`src/rtl/gen_regfile.sv`:
```
// rtl/gen_regfile.sv - parametrised register file with byte-strobed write, two read ports and a clear engine
module gen_regfile #(
    parameter int WIDTH = 32,
    parameter int DEPTH = 4,
    localparam int AW = $clog2(DEPTH)
) (
    input  logic               clk,
    input  logic               rst_n,
    input  logic               we,
    input  logic [AW-1:0]      waddr,
    input  logic [WIDTH-1:0]   wdata,
    input  logic [WIDTH/8-1:0] wstrb,
    input  logic               re0,
    input  logic [AW-1:0]      raddr0,
    output logic [WIDTH-1:0]   rdata0,
    output logic               rvalid0,
    input  logic               re1,
    input  logic [AW-1:0]      raddr1,
    output logic [WIDTH-1:0]   rdata1,
    output logic               rvalid1,
    input  logic               clr_req,
    output logic               busy,
    output logic               clr_done
);
    localparam int NB = WIDTH / 8;

    typedef enum logic {S_IDLE, S_CLEAR} state_t;

    state_t                         state_q, state_d;
    logic [AW-1:0]                  ptr_q, ptr_d;
    logic                           busy_q, busy_d;
    logic                           clr_done_q, clr_done_d;
    logic [WIDTH-1:0]               rdata0_q, rdata0_d, rdata1_q, rdata1_d;
    logic                           rvalid0_q, rvalid0_d, rvalid1_q, rvalid1_d;

    logic [DEPTH-1:0][WIDTH-1:0]    ent_all;
    logic [WIDTH-1:0]               wr_old, rd_old0, rd_old1, wr_merged;
    logic                           wr_in_range, wr_acc;

    // Out-of-range addresses match no entry, so reads fall back to zero.
    always_comb begin
        wr_old      = '0;
        rd_old0     = '0;
        rd_old1     = '0;
        wr_in_range = 1'b0;
        for (int e = 0; e < DEPTH; e++) begin
            if (waddr == AW'(e)) begin
                wr_old      = ent_all[e];
                wr_in_range = 1'b1;
            end
            if (raddr0 == AW'(e)) rd_old0 = ent_all[e];
            if (raddr1 == AW'(e)) rd_old1 = ent_all[e];
        end
    end

    always_comb begin
        wr_merged = wr_old;
        for (int k = 0; k < NB; k++) begin
            if (wstrb[k]) wr_merged[8*k +: 8] = wdata[8*k +: 8];
        end
    end

    assign wr_acc = (state_q == S_IDLE) && we && wr_in_range;

    for (genvar e = 0; e < DEPTH; e++) begin : g_entry
        logic [WIDTH-1:0] ent_q, ent_d;

        always_comb begin
            ent_d = ent_q;
            if (state_q == S_CLEAR && ptr_q == AW'(e)) begin
                ent_d = '0;
            end else if (wr_acc && waddr == AW'(e)) begin
                ent_d = wr_merged;
            end
        end

        always_ff @(posedge clk or negedge rst_n) begin
            if (!rst_n) ent_q <= '0;
            else        ent_q <= ent_d;
        end

        assign ent_all[e] = ent_q;
    end

    // Write-first bypass: a same-cycle accepted write to the read address wins.
    always_comb begin
        rdata0_d  = rdata0_q;
        rdata1_d  = rdata1_q;
        rvalid0_d = re0;
        rvalid1_d = re1;
        if (re0) rdata0_d = (wr_acc && raddr0 == waddr) ? wr_merged : rd_old0;
        if (re1) rdata1_d = (wr_acc && raddr1 == waddr) ? wr_merged : rd_old1;
    end

    always_comb begin
        state_d    = state_q;
        ptr_d      = ptr_q;
        busy_d     = busy_q;
        clr_done_d = 1'b0;
        case (state_q)
            S_IDLE: begin
                if (clr_req) begin
                    state_d = S_CLEAR;
                    ptr_d   = '0;
                    busy_d  = 1'b1;
                end
            end
            S_CLEAR: begin
                if (ptr_q == AW'(DEPTH - 1)) begin
                    state_d    = S_IDLE;
                    ptr_d      = '0;
                    busy_d     = 1'b0;
                    clr_done_d = 1'b1;
                end else begin
                    ptr_d = ptr_q + AW'(1);
                end
            end
            default: begin
                state_d = S_IDLE;
                busy_d  = 1'b0;
            end
        endcase
    end

    always_ff @(posedge clk or negedge rst_n) begin
        if (!rst_n) begin
            state_q    <= S_IDLE;
            ptr_q      <= '0;
            busy_q     <= 1'b0;
            clr_done_q <= 1'b0;
            rdata0_q   <= '0;
            rdata1_q   <= '0;
            rvalid0_q  <= 1'b0;
            rvalid1_q  <= 1'b0;
        end else begin
            state_q    <= state_d;
            ptr_q      <= ptr_d;
            busy_q     <= busy_d;
            clr_done_q <= clr_done_d;
            rdata0_q   <= rdata0_d;
            rdata1_q   <= rdata1_d;
            rvalid0_q  <= rvalid0_d;
            rvalid1_q  <= rvalid1_d;
        end
    end

    assign rdata0   = rdata0_q;
    assign rdata1   = rdata1_q;
    assign rvalid0  = rvalid0_q;
    assign rvalid1  = rvalid1_q;
    assign busy     = busy_q;
    assign clr_done = clr_done_q;
endmodule

```
`config.mk`:
```
export PLATFORM = asap7
export DESIGN_NAME = gen_regfile
export DESIGN_NICKNAME = d
export VERILOG_FILES = /design/src/rtl/gen_regfile.sv
export SDC_FILE = /design/constraint.sdc
export NUM_CORES = 1
export LEC_CHECK = 0
export BUFFER_PORTS_ARGS = -buffer_cell BUFx2_ASAP7_75t_R
export CAP_MARGIN = 20
export CORE_MARGIN = 1
export CORE_UTILIZATION = 50
export CORNER = TC
export CTS_CLUSTER_DIAMETER = 10
export DETAILED_ROUTE_END_ITERATION = 10
export PLACE_DENSITY = 0.7
export SYNTH_ARGS = -nofsm -noshare
export SYNTH_HDL_FRONTEND = slang
export SYNTH_SLANG_ARGS = --single-unit
```
`constraint.sdc`:
```
# times in ps, capacitances in fF
create_clock -name clk -period 750 [get_ports clk]
set_input_delay 37.5 -clock clk [delete_from_list [all_inputs] [get_ports clk]]
set_output_delay 37.5 -clock clk [all_outputs]
set_load 5 [all_outputs]
```
==> qor.csv, run 1 <==
stage,metric,value,unit
finish,areaGrowthSynthToFinish,12.1,%
setup_path,crit_fanout,74,
timing,fin_worst_skew,6.83,ps
power_and_ir_drop,p_seq_share,37.8,%
routing,routed-wl-m4,543,µm
power_and_ir_drop,p_sw_share,45.1,%
setup_path,path_cells,BUFx4 -> XNOR2x2 -> AND4x1 -> BUFx3 -> OR3x1 -> NAND2x1 -> OAI22x1,
power_and_ir_drop,internal_power,588,µW
floorplanning,die_w,21.3,µm
timing,setup_viol,0,
global_routing,grt_max_degree,106,
clock_tree,path_clk_slew,20,ps
placed_design,io_buffers,115,
finish,layout.nets,1641,
run,drv_cap,0,
power_and_ir_drop,clock_power_share,23.1,%
synth,postSynthCellCount,1322,
floorplanning,dieArea,455,µm²
synth,yosys.area.top_type,DFFASRHQNx1,
clock_tree,postCtsSetupBuffers,0,
routing,vias,14079,
synth,synth.most_common_cell,NAND2x1,
finish,drive_gt1_share,29.5,%
global_routing,track_usage,11.9,%
finish,fillers,1997,
timing,rsz0062_at_grt,no,
routing,ant_nets,0,
routing,wirelength,4490,µm
synth,synthFlopType,DFFASRHQNx1,
synth,netlist_area,187,µm²
setup_path,cp_data_arrival_time,496,ps
timing,drv_slew,0,
setup_path,critPathLaunchType,input pin,
floorplanning,ioPinCount,116,
synth,synth_cell_types,24,
routing,drtPass1Iterations,4,
setup_path,critPathKind,input pin to flop,
power_and_ir_drop,pwr-share-comb,39.0,%
synth,ys.warnings.count,1,
synth,synth_area_leaders,"DFFASRHQNx1 (40%), OAI22x1 (15%), NAND2x1 (12%), OA211x2 (10%), INVx1 (4.0%)",
floorplanning,initial_core_util,50.6,%
finish,final_area,210,µm²
timing,tns,0,ps
global_routing,grt_pass1_wl,6830,µm
power_and_ir_drop,p_leak,141,nW
placed_design,dpl_cell_area,200,µm²
synth,synth_top_area_share,40.4,%
setup_path,cpMaxStageDelayCell,AND4x1,
placed_design,dp_hpwl,2620,µm
floorplanning,die_h,21.3,µm
synth,synth_commonest_cells,"NAND2x1 (258), DFFASRHQNx1 (199), OAI22x1 (192)",
clock_tree,cts_sinks,199,
power_and_ir_drop,p_sw,483,µW
clock_tree,htreeDepth,4,
power_and_ir_drop,irDropWorstVdd,2.12,mV
clock_tree,clk_latency,90,ps
finish,multi_input_area,93.9,µm²
power_and_ir_drop,cellPowerDensity,5110,mW/mm²
timing,tightestPinTransition,287,ps
clock_tree,numCtsBuffers,17,
routing,drt_iter0_markers,392,
synth,ys_ff_latch,199,
timing,finalCriticalPeriod,436,ps
synth,postSynthAreaPerCell,0.141,µm²
global_routing,overflow,0,
clock_tree,clock_path_buffers,2,
setup_path,required,810,ps
routing,wl_per_cell,2.57,µm
worst_hold_path,worst_hold_path_type,input pin to flop,
clock_tree,tritoncts,done,
routing,drc,0,
timing,finalHoldViolCount,0,
finish,antenna_cells,0,
timing,maxSlewHeadroom,10.4,%
finish,area.sequential,75.4,µm²
synth,synth_seq_area_share,40.4,%
routing,routed_via_density,8.05,
setup_path,crit_path_max_incr_delay,128,ps
floorplanning,core_area,370,µm²
synth,async_flop_share,100,%
clock_tree,clk_root_buffer_cell,BUFx4,
routing,dr_wl_m3,2250,µm
floorplanning,rows,71,
timing,max_freq,2290,MHz
routing,m2Wirelength,1610,µm
setup_path,endpoint_kind,flop,
status,run_status,"finished, final reports clean",
timing,finalCritPeriodShare,58.2,%
global_routing,first_global_vias,12329,
placed_design,place_congestion,0.549,
==> power by group through the flow <==
stage	logic, mW	clock network, mW	registers, mW
final	0.418	0.248	0.406
after global routing	0.436	0.260	0.410
after CTS	0.416	0.251	0.405
after detailed placement	0.411	0	0.412
after global placement	0.408	0	0.411
after floorplan	0.353	0	0.399
==> routing by layer <==
metal	part of all wire (%)	vias up	track usage [%]
M7	0	-	0
M6	0	0	0
M5	2.1	0	2.40
M4	12	117	2.35
M3	50	1069	24.5
M2	36	7948	28.8
M1	-	4945	-
==> layout by cell type, fill, tap and decap left out, drive strengths merged <==
cell type and n:
NAND2 260, DFFASRHQN 199, TIEHI 199, OAI22 192, BUF 188, INV 177
OA211 160, OR3 72, AND2 65, OA21 33, AOI221 32, CKINVDC 9
NOR2 8, XNOR2 5, OAI21 4, AND4 2, AO21 1
==> flip-flops by register name, summed over array words and instances, names as in the netlist <==
| name | flops |
|---|---|
| busy | 1 |
| rvalid1 | 1 |
| state_q | 1 |
| rdata0 | 32 |
| rdata1 | 32 |
| ptr_q | 2 |
| clr_done | 1 |
| g_entry.ent_q | 128 |
| rvalid0 | 1 |
==> critical path: cells and delay by family <==
family          cells  cell delay (ps)
compound gates      1               19
simple gates        3              168
buf+inv             2              135
xor+xnor            1               59
==> cell type report <==
cell class	count	share of cell area [%]
tie cells	199	4.15
clock buffers	17	1.61
clock inverters	15	1.75
multi-input cells	834	44.8
inverters	171	3.57
well taps	142	1.98
repair buffers	171	6.18
flip-flops and latches	199	36.0
==> final timing paths <==
kind                                   startpoint                                to  slack, ps  depth (start not counted)
min in group asynchronous                   rst_n            rdata0[21]$_DFFE_PN0P_         12                          3
hold reg to reg            rdata0[17]$_DFFE_PN0P_            rdata0[17]$_DFFE_PN0P_         56                          1
setup reg to reg                state_q$_DFF_PN0_            rdata1[22]$_DFFE_PN0P_        329                          5
hold / removal                                re0             rdata0[2]$_DFFE_PN0P_          3                          3
setup / recovery                         waddr[0]            rdata1[22]$_DFFE_PN0P_        314                          7
max in group asynchronous                   rst_n  g_entry[3].ent_q[21]$_DFFE_PN0P_        571                          4
==> timing repair <==
action	in CTS	in global routing
endpoints found under the setup margin	0	0
hold buffers	41	1
endpoints found under the hold margin	252	2
resized for setup	0	0
==> cells by family (layout without fill, tap and decap cells) <==
kind of cell           after synthesis  in the layout  share of synthesized area (%)
AO/OA/AOI/OAI                      422            422                           30.5
XOR/XNOR                             5              5                          0.429
buffers and inverters              288            374                           9.40
flip-flops                         199            199                           40.4
other                                1            199                         0.0234
AND/OR/NAND/NOR                    407            407                           19.2
==> through the flow <==
stage | hold WS (ps) | std cells | setup slack, ps | total power, mW | util (%)
4_1_cts | 0.0282 | 1747 | 340 | 1.07 | 56.7
5_1_grt | 0.00164 | 1748 | 318 | 1.11 | 56.7
3_3_place_gp | 56.9 | 1674 | 269 | 0.819 | 54.0
2_1_floorplan | 16.3 | 1520 | 492 | 0.752 | -
6_report | 3.06 | 1748 | 314 | 1.07 | 56.7
3_5_place_dp | 56.8 | 1674 | 266 | 0.823 | 54.0
(Power assumes the default switching activity.)
==> inputs of run 2 (changes only) <==
PLACE_DENSITY = 0.73   (was 0.7)
clock period = 374 ps   (was 750 ps; I/O delays follow)
==> run 2 against run 1 <==
  * Sequential power increased by 100%
  * Critical endpoint is now g_entry[3].ent_q[22]$_DFFE_PN0P_
  * Clock skew down 0.86 ps
  * Die area is the same
  * Final cell count grew 3.6%
  * Largest cell class unchanged
  * First-iteration DRC count increased by 8.7%
==> qor.csv, run 2 (synthesized netlist as in run 1, its figures left out) <==
stage,metric,value,unit,change
power_and_ir_drop,pwr-share-comb,39.6,%,+0.6 points
global_routing,grt_pass1_wl,7060,µm,+3.4%
worst_hold_path,min_from,wstrb[0],,
timing,max_freq,3320,MHz,
worst_hold_path,hold_depth,3,,unchanged
timing,finalHoldViolCount,0,,unchanged
clock_tree,numCtsBuffers,17,,unchanged
routing,drt_iter0_markers,426,,+8.7%
power_and_ir_drop,p_sw_share,42.2,%,-2.9 points
floorplanning,core_area,370,µm²,unchanged
finish,antenna_cells,0,,unchanged
worst_hold_path,worst_hold_path_type,input pin to flop,,
routing,wl_per_cell,2.56,µm,-0.32%
power_and_ir_drop,finalPower,2.21,mW,+110%
run,drv_cap,0,,unchanged
clock_tree,path_clk_slew,18,ps,-2 ps
clock_tree,holdBufCountCts,78,,+90%
clock_tree,postCtsSetupBuffers,0,,unchanged
clock_tree,clk_latency,90,ps,about the same
clock_tree,cts_resized,0,,unchanged
setup_path,critPathLaunchType,flop,,
power_and_ir_drop,p_leak,149,nW,+5.6%
clock_tree,tritoncts,done,,
clock_tree,cts_sinks,199,,unchanged
floorplanning,die_w,21.3,µm,unchanged
timing,drv_slew,0,,unchanged
routing,vias,14430,,+2.5%
finish,largest_reg_flops,128,,unchanged
power_and_ir_drop,cellPowerDensity,10300,mW/mm²,+100%
setup_path,r2r_slack,73,ps,-256 ps
global_routing,grt_max_degree,81,,-24%
floorplanning,initial_core_util,50.6,%,unchanged
timing,maxSlewHeadroom,21.3,%,+11 points
clock_tree,clock_path_buffers,2,,unchanged
setup_path,critPathKind,flop to flop,,
finish,final_area,214,µm²,+2.0%
placed_design,dp_cells,1700,,+1.6%
setup_path,path_cells,NAND2x1 -> OR3x1 -> BUFx3 -> OAI22x1,,
timing,finalCriticalPeriod,301,ps,
placed_design,place_congestion,0.561,,+2.2%
routing,ant_nets,0,,unchanged
global_routing,overflow,0,,unchanged
setup_path,cp-startpoint,state_q$_DFF_PN0_,,
placed_design,io_buffers,115,,unchanged
finish,instances_no_fill,1811,,+3.6%
finish,layout.nets,1704,,+3.8%
floorplanning,dieArea,455,µm²,unchanged
routing,drc,0,,unchanged
power_and_ir_drop,irDropWorstVdd,3.69,mV,+74%
status,run_status,"finished, final reports clean",,
timing,finalCritPeriodShare,80.5,%,
setup_path,crit_fanout,32,,-57%
floorplanning,ioPinCount,116,,unchanged
timing,setup_viol,0,,unchanged
routing,drtPass1Iterations,4,,unchanged
setup_path,cpMaxStageDelayCell,DFFASRHQNx1,,
routing,wirelength,4640,µm,+3.3%
power_and_ir_drop,clock_power_share,23.5,%,+0.4 points
timing,tns,0,ps,unchanged
floorplanning,rows,71,,unchanged
finish,regMostFlops,g_entry.ent_q,,
finish,fillers,2007,,+0.50%
worst_hold_path,hold_end,g_entry[0].ent_q[6]$_DFFE_PN0P_,,
finish,layout_common_cells,"NAND2x1 (258), DFFASRHQNx1 (199), TIEHIx1 (199)",,
setup_path,reg2reg_depth,4,,-1
setup_path,crit_buf_inv,1,,-1
power_and_ir_drop,internal_power,1.28,mW,+120%
placed_design,dp_hpwl,2880,µm,+10%
setup_path,cp_data_arrival_time,362,ps,-134 ps
clock_tree,clk_root_buffer_cell,BUFx4,,
floorplanning,die_h,21.3,µm,unchanged
setup_path,required,435,ps,-375 ps
finish,final_common_cell,NAND2x1,,
power_and_ir_drop,p_sw,930,µW,+93%
setup_path,timing.rr.end,g_entry[3].ent_q[22]$_DFFE_PN0P_,,
setup_path,critPathTopFamily,flip-flops,,
setup_path,r2r-start,state_q$_DFF_PN0_,,
clock_tree,htreeDepth,4,,unchanged
finish,drive_gt1_share,32.1,%,+2.7 points
global_routing,track_usage,12.3,%,+0.36 points
timing,rsz0062_at_grt,no,,
global_routing,first_global_vias,12931,,+4.9%
timing,fin_worst_skew,5.97,ps,-0.860 ps
timing,tightestPinTransition,252,ps,-34.9 ps
routing,routed_via_density,7.97,,-1.1%
placed_design,dpl_cell_area,203,µm²,+1.5%
setup_path,endpoint_kind,flop,,
power_and_ir_drop,p_seq_share,36.9,%,-0.9 points
finish,areaGrowthSynthToFinish,14.4,%,
setup_path,crit_path_max_incr_delay,84,ps,-44 ps
run 2: changes by cell type in the layout (fill, tap and decap cells not counted), moves of 4 or more:
cell | before | now
CKINVDCx6p67 | 4 | 0
BUFx2 | 151 | 191
BUFx3 | 14 | 28
BUFx10 | 16 | 23
BUFx6f | 2 | 13
run 2: layer usage:
| metal | global-route usage [%] | vias up | wire, µm |
|---|---|---|---|
| M1 | - | 5071 | - |
| M2 | 28.8 | 8170 | 1580 |
| M3 | 25.6 | 1076 | 2350 |
| M4 | 2.58 | 113 | 592 |
| M5 | 2.78 | 0 | 111 |
| M6 | 0 | 0 | 0 |
| M7 | 0 | - | 0 |
run 2: power by group through the flow:
stage | Clock (mW) | Sequential, mW | Combinational, mW
3_5_place_dp | 0 | 0.824 | 0.849
3_3_place_gp | 0 | 0.822 | 0.843
4_1_cts | 0.521 | 0.812 | 0.868
5_1_grt | 0.538 | 0.823 | 0.908
2_1_floorplan | 0 | 0.801 | 0.708
6_report | 0.519 | 0.813 | 0.873
run 2: how the worst max path moves through the flow:
stage / cells past startpoint / to / slack, ps
final: 4 / g_entry[3].ent_q[22]$_DFFE_PN0P_ / 73
after global routing: 5 / g_entry[3].ent_q[22]$_DFFE_PN0P_ / 66
after CTS: 4 / g_entry[3].ent_q[18]$_DFFE_PN0P_ / 80
after detailed placement: 7 / rdata1[21]$_DFFE_PN0P_ / 73
after global placement: 7 / rdata1[10]$_DFFE_PN0P_ / 76
after floorplan: 7 / g_entry[1].ent_q[23]$_DFFE_PN0P_ / 116
run 2: worst register-to-register path, stage delays in order, from the launching register on:
cell and delay, ps:
DFFASRHQNx1 84, NAND2x1 27, OR3x1 43, BUFx3 76, OAI22x1 44
run 2: cell type report:
cell class	instances	area, µm²	area share (%)
multi-input combinational	834	93.9	43.9
sequential	199	75.4	35.3
timing repair buffer	234	18.7	8.73
tie	199	8.70	4.07
inverter	171	7.49	3.50
clock buffer	29	5.34	2.49
tap	142	4.14	1.94
clock inverter	3	0.248	0.116
run 2: per-stage QoR:
| stage | worst slack (ps) | hold slack [ps] | util (%) |
|---|---|---|---|
| final | 73.0 | 5.70 | 57.9 |
| after global routing | 65.9 | 1.39 | 57.9 |
| after global placement | 75.7 | 38.5 | 54.8 |
| after detailed placement | 72.7 | 39.7 | 54.8 |
| after CTS | 79.6 | 0.372 | 57.9 |
| after floorplan | 116 | -2.46 | - |
==> inputs of run 3 (changes only) <==
PLACE_DENSITY = 0.7   (was 0.73)
clock period = 290 ps   (was 374 ps; I/O delays follow)
==> run 3 against run 2 <==
  * First-iteration DRC count decreased by 12%
  * Sequential cell count stayed put
  * Sequential power increased by 29%
  * Count of clock-buffer cells in the layout fell by 12
  * The run now ends with max-slew violations unresolved
  * Combinational power up 35%
  * Routed wire length fell by 0.86%
  * Largest cell class unchanged
==> qor.csv, run 3 (synthesized netlist as in run 1, its figures left out) <==
stage,metric,value,unit,change
routing,drc,0,,unchanged
finish,antenna_cells,0,,unchanged
floorplanning,initial_core_util,50.6,%,unchanged
floorplanning,die_h,21.3,µm,unchanged
timing,finalCriticalPeriod,286,ps,-15.0 ps
setup_path,critPathKind,flop to flop,,
floorplanning,rows,71,,unchanged
clock_tree,clk_root_buffer_cell,BUFx4,,
setup_path,cpMaxStageDelayCell,DFFASRHQNx1,,
floorplanning,dieArea,455,µm²,unchanged
floorplanning,core_area,370,µm²,unchanged
routing,vias,14591,,+1.1%
routing,routed-wl-m4,535,µm,-9.6%
finish,fillers,1987,,-1.0%
clock_tree,clk_latency,90,ps,about the same
finish,drive_gt1_share,34.8,%,+2.7 points
clock_tree,tritoncts,done,,
setup_path,cp_data_arrival_time,348,ps,-13 ps
status,run_status,"finished, violations left",,
global_routing,overflow,0,,unchanged
finish,areaGrowthSynthToFinish,18.3,%,
setup_path,path_cells,NAND2x1 -> OR3x1 -> BUFx3 -> OAI22x1,,
finish,layout.nets,1774,,+4.1%
finish,final_common_cell,NAND2x1,,
clock_tree,cts_resized,0,,unchanged
setup_path,crit_path_max_incr_delay,83,ps,about the same
routing,m2Wirelength,1560,µm,-1.1%
clock_tree,numCtsBuffers,17,,unchanged
timing,finalHoldViolCount,0,,unchanged
routing,dr_wl_m3,2420,µm,+2.8%
clock_tree,path_clk_slew,21,ps,+4 ps
timing,setup_viol,0,,unchanged
setup_path,crit_buf_inv,1,,unchanged
placed_design,dp_hpwl,3000,µm,+4.0%
placed_design,io_buffers,115,,unchanged
routing,drtPass1Iterations,4,,unchanged
global_routing,grt_pass1_wl,7140,µm,+1.1%
floorplanning,die_w,21.3,µm,unchanged
routing,wl_per_cell,2.44,µm,-4.6%
clock_tree,clock_path_buffers,2,,unchanged
finish,regMostFlops,g_entry.ent_q,,
timing,maxSlewHeadroom,-5.70,%,-27 points
timing,drv_slew,32,,+32
setup_path,required,352,ps,-82 ps
setup_path,crit_fanout,32,,unchanged
timing,finalCritPeriodShare,98.6,%,+18 points
timing,fin_worst_skew,7.38,ps,+1.41 ps
timing,tns,0,ps,unchanged
global_routing,track_usage,12.3,%,+0.052 points
run,drv_cap,0,,unchanged
placed_design,place_congestion,0.563,,+0.32%
power_and_ir_drop,irDropWorstVdd,6.13,mV,+66%
finish,largest_reg_flops,128,,unchanged
routing,wirelength,4600,µm,-0.86%
floorplanning,ioPinCount,116,,unchanged
timing,rsz0062_at_grt,no,,
setup_path,endpoint_kind,flop,,
clock_tree,htreeDepth,4,,unchanged
global_routing,first_global_vias,13303,,+2.9%
timing,max_freq,3500,MHz,+5.2%
routing,routed_via_density,7.76,,-2.6%
setup_path,critPathTopFamily,flip-flops,,
clock_tree,holdBufCountCts,108,,+38%
power_and_ir_drop,cellPowerDensity,12900,mW/mm²,+25%
timing,tightestPinTransition,338,ps,+86.3 ps
clock_tree,cts_sinks,199,,unchanged
status,violations,max-slew violations,,
setup_path,critPathLaunchType,flop,,
global_routing,grt_max_degree,129,,+59%
routing,drt_iter0_markers,375,,-12%
power_and_ir_drop,finalPower,2.85,mW,+29%
finish,layout_common_cells,"NAND2x1 (258), BUFx2 (218), DFFASRHQNx1 (199), TIEHIx1 (199), OAI22x1 (192)",,
routing,ant_nets,0,,unchanged
power_and_ir_drop,p_leak,157,nW,+5.4%
worst_hold_path,worst_hold_path_type,input pin to flop,,
clock_tree,postCtsSetupBuffers,0,,unchanged
[run 3: cell count changes in the layout (fill, tap and decap cells not counted), sizes merged]
cell / before / now
BUF: 263 / 321
INV: 174 / 180
CKINVDC: 0 / 6
[run 3: per-stage QoR]
stage                     hold slack, ps  instance area, µm²  setup WS [ps]  cells  utilization (%)
after floorplan                    -6.66                 196           32.3   1520                -
after global placement              29.4                 207           23.9   1740             56.0
after detailed placement            29.8                 207           23.6   1740             56.0
after CTS                           1.62                 221           14.3   1880             59.8
after global routing               0.793                 221           1.57   1881             59.8
final                               5.33                 221           3.98   1881             59.8
[run 3: report_power, final]
group / total [mW] / internal, mW / leakage [nW] / switching [mW]
Combinational: 1.18 / 0.485 / 120 / 0.695
Sequential: 1.05 / 0.831 / 30.0 / 0.214
Clock: 0.626 / 0.277 / 7.14 / 0.349
[run 3: final timing paths]
kind	endpoint	slack, ps	cells past startpoint	startpoint
max reg2reg	g_entry[0].ent_q[3]$_DFFE_PN0P_	4	4	state_q$_DFF_PN0_
max	g_entry[0].ent_q[3]$_DFFE_PN0P_	4	4	state_q$_DFF_PN0_
max in group asynchronous	g_entry[0].ent_q[10]$_DFFE_PN0P_	123	7	rst_n
min	rdata1[4]$_DFFE_PN0P_	5	6	wdata[4]
min in group asynchronous	g_entry[3].ent_q[3]$_DFFE_PN0P_	20	6	rst_n
min reg2reg	rdata1[25]$_DFFE_PN0P_	56	1	rdata1[25]$_DFFE_PN0P_
[run 3: tightest hold or removal path, stage by stage]
cell,delay (ps)
BUFx2,15
BUFx2,17
BUFx2,18
AOI221x1,17
AND2x2,22
OAI22x1,9
[run 3: cell type report]
type / instances / area [µm²] / area share (%)
Sequential cell: 199 / 75.4 / 34.1
Timing Repair Buffer: 304 / 25.2 / 11.4
Clock buffer: 17 / 3.37 / 1.52
Inverter: 171 / 7.49 / 3.39
Clock inverter: 15 / 2.93 / 1.33
Multi-Input combinational cell: 834 / 93.9 / 42.5
Tap cell: 142 / 4.14 / 1.87
Tie cell: 199 / 8.70 / 3.94
[run 3: per-layer routing]
| metal | track usage [%] | part of all wire (%) | up-vias |
|---|---|---|---|
| M7 | 0 | 0 | - |
| M1 | - | - | 5211 |
| M3 | 26.8 | 53 | 1051 |
| M4 | 2.59 | 12 | 109 |
| M2 | 28.2 | 34 | 8220 |
| M5 | 2.13 | 1.7 | 0 |
| M6 | 0 | 0 | 0 |
